[config.mk]
export PLATFORM = asap7
export DESIGN_NAME = vga_timing_gen
export DESIGN_NICKNAME = d
export VERILOG_FILES = /design/src/rtl/vga_timing_pkg.sv /design/src/rtl/vga_axis_counter.sv /design/src/rtl/vga_timing_gen.sv
export SDC_FILE = /design/constraint.sdc
export NUM_CORES = 1
export LEC_CHECK = 0
export ABC_AREA = 1
export BUFFER_PORTS_ARGS = -buffer_cell BUFx2_ASAP7_75t_R
export CORE_AREA = 2 2 9.4 9.6
export CORNER = WC
export DETAILED_ROUTE_END_ITERATION = 8
export DIE_AREA = 0 0 11.4 11.6
export GPL_TIMING_DRIVEN = 0
export PLACE_DENSITY = 0.71
export SKIP_CTS_REPAIR_TIMING = 1
export SYNTH_ARGS = -nofsm -noshare
export SYNTH_HDL_FRONTEND = slang
export SYNTH_HIERARCHICAL = 1
export SYNTH_MINIMUM_KEEP_SIZE = 0
export SYNTH_SLANG_ARGS = --single-unit
[constraint.sdc]
# times in ps, capacitances in fF
create_clock -name clk -period 780 [get_ports clk]
set_input_delay 78 -clock clk [delete_from_list [all_inputs] [get_ports clk]]
set_output_delay 78 -clock clk [all_outputs]
set_load 0.5 [all_outputs]
[src/rtl/vga_timing_pkg.sv]
// Default 1280x1024@60 raster timing constants and shared types for the VGA timing generator.
package vga_timing_pkg;

  localparam int unsigned CNT_W = 11;

  localparam int unsigned DEF_H_SYNC   = 112;
  localparam int unsigned DEF_H_BP     = 248;
  localparam int unsigned DEF_H_ACTIVE = 1280;
  localparam int unsigned DEF_H_FP     = 48;
  localparam int unsigned DEF_V_SYNC   = 3;
  localparam int unsigned DEF_V_BP     = 38;
  localparam int unsigned DEF_V_ACTIVE = 1024;
  localparam int unsigned DEF_V_FP     = 1;

  localparam int unsigned DEF_H_TOTAL = DEF_H_SYNC + DEF_H_BP + DEF_H_ACTIVE + DEF_H_FP;
  localparam int unsigned DEF_V_TOTAL = DEF_V_SYNC + DEF_V_BP + DEF_V_ACTIVE + DEF_V_FP;

  // Counter origin is the start of sync, so the visible window starts after sync + back porch.
  localparam int unsigned DEF_H_ACT_START = DEF_H_SYNC + DEF_H_BP;
  localparam int unsigned DEF_H_ACT_END   = DEF_H_ACT_START + DEF_H_ACTIVE;
  localparam int unsigned DEF_V_ACT_START = DEF_V_SYNC + DEF_V_BP;
  localparam int unsigned DEF_V_ACT_END   = DEF_V_ACT_START + DEF_V_ACTIVE;

  typedef logic [CNT_W-1:0] cnt_t;

  typedef struct packed {
    logic hsync;
    logic vsync;
    logic video_on;
  } sync_t;

endpackage

[src/rtl/vga_axis_counter.sv]
// Wrapping raster axis counter: counts 0..TOTAL-1 while enabled, flags the terminal count
// and exposes the next count so downstream decode can be registered in step with it.
module vga_axis_counter
  import vga_timing_pkg::*;
#(
  parameter int unsigned TOTAL = DEF_H_TOTAL
) (
  input  logic clk,
  input  logic rst_n,
  input  logic en_i,
  output cnt_t count_o,
  output cnt_t count_nxt_o,
  output logic tc_o
);

  localparam cnt_t LAST = cnt_t'(TOTAL - 1);

  cnt_t count_q;
  cnt_t count_d;

  assign tc_o = (count_q == LAST);

  // NOTE: combinational blocks assign a default first so no path can leave a latch behind.
  always_comb begin
    count_d = count_q;
    if (en_i) begin
      count_d = tc_o ? '0 : count_q + 1'b1;
    end
  end

  // NOTE: state is updated with non-blocking assignments so every register samples
  // pre-edge values regardless of process ordering.
  always_ff @(posedge clk or negedge rst_n) begin
    if (!rst_n) begin
      count_q <= '0;
    end else begin
      count_q <= count_d;
    end
  end

  assign count_o     = count_q;
  assign count_nxt_o = count_d;

endmodule

[src/rtl/vga_timing_gen.sv]
// Raster timing generator (pixel counters, hsync/vsync, active-video flag).
// Define VGA_SYNC_PIPE_EN to delay hsync/vsync/video_on by one pixel behind pix_x/pix_y.
module vga_timing_gen
  import vga_timing_pkg::*;
#(
  parameter int unsigned H_SYNC   = DEF_H_SYNC,
  parameter int unsigned H_BP     = DEF_H_BP,
  parameter int unsigned H_ACTIVE = DEF_H_ACTIVE,
  parameter int unsigned H_FP     = DEF_H_FP,
  parameter int unsigned V_SYNC   = DEF_V_SYNC,
  parameter int unsigned V_BP     = DEF_V_BP,
  parameter int unsigned V_ACTIVE = DEF_V_ACTIVE,
  parameter int unsigned V_FP     = DEF_V_FP,
  parameter logic        SYNC_POL = 1'b1
) (
  input  logic             clk,
  input  logic             rst_n,
  input  logic             pix_ce,
  output logic [CNT_W-1:0] pix_x,
  output logic [CNT_W-1:0] pix_y,
  output logic             hsync,
  output logic             vsync,
  output logic             video_on,
  output logic             line_end,
  output logic             frame_start
);

  localparam int unsigned H_TOTAL = H_SYNC + H_BP + H_ACTIVE + H_FP;
  localparam int unsigned V_TOTAL = V_SYNC + V_BP + V_ACTIVE + V_FP;
  localparam int unsigned CNT_MAX = (1 << CNT_W) - 1;

  if (H_TOTAL > CNT_MAX || V_TOTAL > CNT_MAX) begin : g_bad_timing
    $error("vga_timing_gen: line/frame totals do not fit the counter width");
  end

  localparam cnt_t H_SYNC_END  = cnt_t'(H_SYNC);
  localparam cnt_t H_ACT_START = cnt_t'(H_SYNC + H_BP);
  localparam cnt_t H_ACT_END   = cnt_t'(H_SYNC + H_BP + H_ACTIVE);
  localparam cnt_t V_SYNC_END  = cnt_t'(V_SYNC);
  localparam cnt_t V_ACT_START = cnt_t'(V_SYNC + V_BP);
  localparam cnt_t V_ACT_END   = cnt_t'(V_SYNC + V_BP + V_ACTIVE);

  localparam sync_t SYNC_RST = '{hsync: SYNC_POL, vsync: SYNC_POL, video_on: 1'b0};

  cnt_t  x_nxt;
  cnt_t  y_nxt;
  logic  h_tc;
  logic  v_tc;
  sync_t sync_d;
  sync_t sync_q;
  sync_t sync_out;

  vga_axis_counter #(.TOTAL(H_TOTAL)) u_h_cnt (
    .clk        (clk),
    .rst_n      (rst_n),
    .en_i       (pix_ce),
    .count_o    (pix_x),
    .count_nxt_o(x_nxt),
    .tc_o       (h_tc)
  );

  vga_axis_counter #(.TOTAL(V_TOTAL)) u_v_cnt (
    .clk        (clk),
    .rst_n      (rst_n),
    .en_i       (pix_ce & h_tc),
    .count_o    (pix_y),
    .count_nxt_o(y_nxt),
    .tc_o       (v_tc)
  );

  // Decoding the next count makes the registered flags land in the same cycle as the counters.
  always_comb begin
    sync_d          = SYNC_RST;
    sync_d.hsync    = (x_nxt < H_SYNC_END) ? SYNC_POL : ~SYNC_POL;
    sync_d.vsync    = (y_nxt < V_SYNC_END) ? SYNC_POL : ~SYNC_POL;
    sync_d.video_on = (x_nxt >= H_ACT_START) && (x_nxt < H_ACT_END) &&
                      (y_nxt >= V_ACT_START) && (y_nxt < V_ACT_END);
  end

  always_ff @(posedge clk or negedge rst_n) begin
    if (!rst_n) begin
      sync_q <= SYNC_RST;
    end else begin
      sync_q <= sync_d;
    end
  end

`ifdef VGA_SYNC_PIPE_EN
  sync_t pipe_d;
  sync_t pipe_q;

  always_comb begin
    pipe_d = pipe_q;
    if (pix_ce) begin
      pipe_d = sync_q;
    end
  end

  always_ff @(posedge clk or negedge rst_n) begin
    if (!rst_n) begin
      pipe_q <= SYNC_RST;
    end else begin
      pipe_q <= pipe_d;
    end
  end

  assign sync_out = pipe_q;
`else
  assign sync_out = sync_q;
`endif

  assign hsync       = sync_out.hsync;
  assign vsync       = sync_out.vsync;
  assign video_on    = sync_out.video_on;
  assign line_end    = pix_ce & h_tc;
  assign frame_start = pix_ce & h_tc & v_tc;

endmodule

==> run metrics <==
Synth Flop Type=DFFASRHQNx1; vias in the first global route=1674; Syn. warnings=34; Min-Delay Path Class=input pin to asynchronous set/reset pin; post-synth cell types=33; WHS=17.3 ps; Final TNS setup=0 ps; area of the die=132 um^2; Syn Std Cell Area=27.9 um^2; CTS Buffer Depth=2; Core Util, Final=0.616; kind of critical path=flip-flop to flip-flop; Syn Area/Cell=0.140 um^2; Vias=1713; CP arrival=691 ps; floorplan row count=27; DR iter-0 viols=48; pin count of the biggest net entering global routing=26; post-synthesis sequential area ratio=0.339; post-synthesis compound-gate area fraction=0.0710; share of layout cells above drive strength 1=0.400; TritonCTS buffer count=3; CP delay by family, top=simple AND/OR/NAND/NOR gates; VDD IR max=0.000930 V; Post-Syn Instances=200; Cell Area, Placed=32.6 um^2; setup violators final=0; Fmax=1570 MHz; Final Wtd Congestion=0.564; status=finished clean; Final Hold Viols=0; commonest non-fill, non-tap cell in the layout=BUFx2; TritonCTS Sinks=25; CTS tree=done; Simple-Gate Fraction of Synth Area=0.411; ant diodes=0; WP buf/inv=2; RSZ-0062 raised after global routing=no; final worst setup slack=144 ps; M2 WL=195 um; max incr delay on CP=123 ps; Critical Path Start Type=flip-flop; Detail Route M3 WL=236 um; total grt overflow=0; DR WL/cell=1.54 um; highest-count cells in the layout ignoring fill and taps=BUFx2, NOR2x1, DFFASRHQNx1, TIEHIx1, INVx1; relative slew slack=0.435; worst-skew pair later-pin latency=77 ps; crit end category=flip-flop; post-synthesis xor/xnor area fraction=0.0809; Worst-Margin Slew=181 ps; Final Cell Area=33.0 um^2; Area Overhead vs Synth=18.2%; Async S/R FF share, synth=1.00; Die X=11.4 um; DRC=0; Adder-Cell Fraction of Synth Area=0; Vias/cell=5.54; dpl hpwl=405 um; clk slew on worst S/H paths=72 ps; Clock Skews=10.0 ps; initial core utilization=0.522; Max Cap Viol=0; root buf cell=BUFx2; cell mode on critical path=NOR2x1; critical-path cell list=INVx3 -> NOR2x1 -> AND2x2 -> AND5x1 -> AND2x2 -> BUFx12f -> NAND3x2 -> NOR2x1 -> AND3x1 -> NOR2x1 -> NOR3x1 -> NAND2x2 -> OAI21x1 -> NAND2x2 -> NOR2x2; Pre-Repair DR Iteration Count=4; M4 WL=26 um; Worst Path Required=834 ps; Core Area=53.5 um^2; number of H-tree levels=1; slowest cell on the critical path=DFFASRHQNx1; Final nets=259; GRT Util Overall=0.0458; first-pass GRT wire length=800 um; register bit total from synthesis=25; Pins Over Slew Limit=0; PD cells=3520 mW/mm^2; fill cell count=333; number of port buffers=29; Place WS=151 ps; Final min period=636 ps; CP max FO=6; Static Leakage=379 nW; largest family of logic cells by synthesized area=simple AND/OR/NAND/NOR gates; Ports=30; Die Y=11.6 um; antenna viol nets, final=0; fin crit share=0.816; DRT Wirelength=476 um
-- logic make-up after synthesis --
kind of cell              count (synthesis)
and+or+nand+nor                         100
buffers and inverters                    41
DFF                                      25
AOI/OAI and AO/OA                        17
xor gates and xnor gates                 14
other                                     3
-- Yosys cell counts, drive strengths merged (3+ instances only) --
| cell type | count | area [um^2] |
|---|---|---|
| OAI21 | 5 | 0.583 |
| INV | 36 | 1.87 |
| NAND2 | 23 | 2.42 |
| AND2 | 8 | 0.758 |
| BUF | 5 | 0.714 |
| AND3 | 11 | 0.977 |
| NAND3 | 4 | 0.773 |
| AOI21 | 8 | 0.933 |
| AND4 | 3 | 0.306 |
| NOR3 | 7 | 1.65 |
| TIEHI | 3 | 0.131 |
| DFFASRHQN | 25 | 9.48 |
| XOR2 | 12 | 1.94 |
| NOR2 | 41 | 4.29 |
-- registers in the layout, indices dropped and copies added, names as in the netlist --
register	cells
vsync	1
hsync	1
u_h_cnt/count_o	11
video_on	1
u_v_cnt/count_o	11
-- report_power, final --
group / internal, W / switching, W
logic: 0.0000252 / 0.0000322
clock network: 0.00000735 / 0.00000930
registers: 0.0000332 / 0.00000866
total: 0.0000658 / 0.0000501
-- metrics by stage --
step / total power, W / cells
after floorplan: 0.0000888 / 222
after CTS: 0.000118 / 309
after global routing: 0.000122 / 309
final: 0.000116 / 309
after detailed placement: 0.000101 / 305
after global placement: 0.000101 / 305
-- final timing paths --
path	cells past startpoint	startpoint	slack [ps]	endpoint
worst max-delay path	15	u_h_cnt/count_o[6]	144	video_on
worst min-delay path	1	rst_n	17	u_v_cnt/count_o[7]
worst max register to register	15	u_h_cnt/count_o[6]	144	video_on
worst min register to register	1	u_h_cnt/count_o[8]	112	u_h_cnt/count_o[8]
max in group asynchronous	1	rst_n	667	hsync
min in group clk	3	pix_ce	67	u_h_cnt/count_o[0]
-- metal layers --
metal | vias up | track usage | part of all wire
M3 | 63 | 0.0922 | 0.50
M2 | 934 | 0.104 | 0.41
M4 | 27 | 0.00998 | 0.055
M7 | - | 0 | 0
M6 | 0 | 0 | 0
M5 | 0 | 0.0153 | 0.036
M1 | 689 | - | -
-- cell type report --
cell class | count | area (um^2) | share of cell area
inverter | 36 | 1.87 | 0.0566
multi-input combinational | 131 | 15.7 | 0.477
sequential | 25 | 9.48 | 0.287
timing repair buffer | 29 | 2.11 | 0.0641
tie | 25 | 1.09 | 0.0331
buffer | 5 | 0.714 | 0.0217
clock buffer | 4 | 0.423 | 0.0128
tap | 54 | 1.57 | 0.0477
Note: power is estimated with default switching activity, not from simulation.
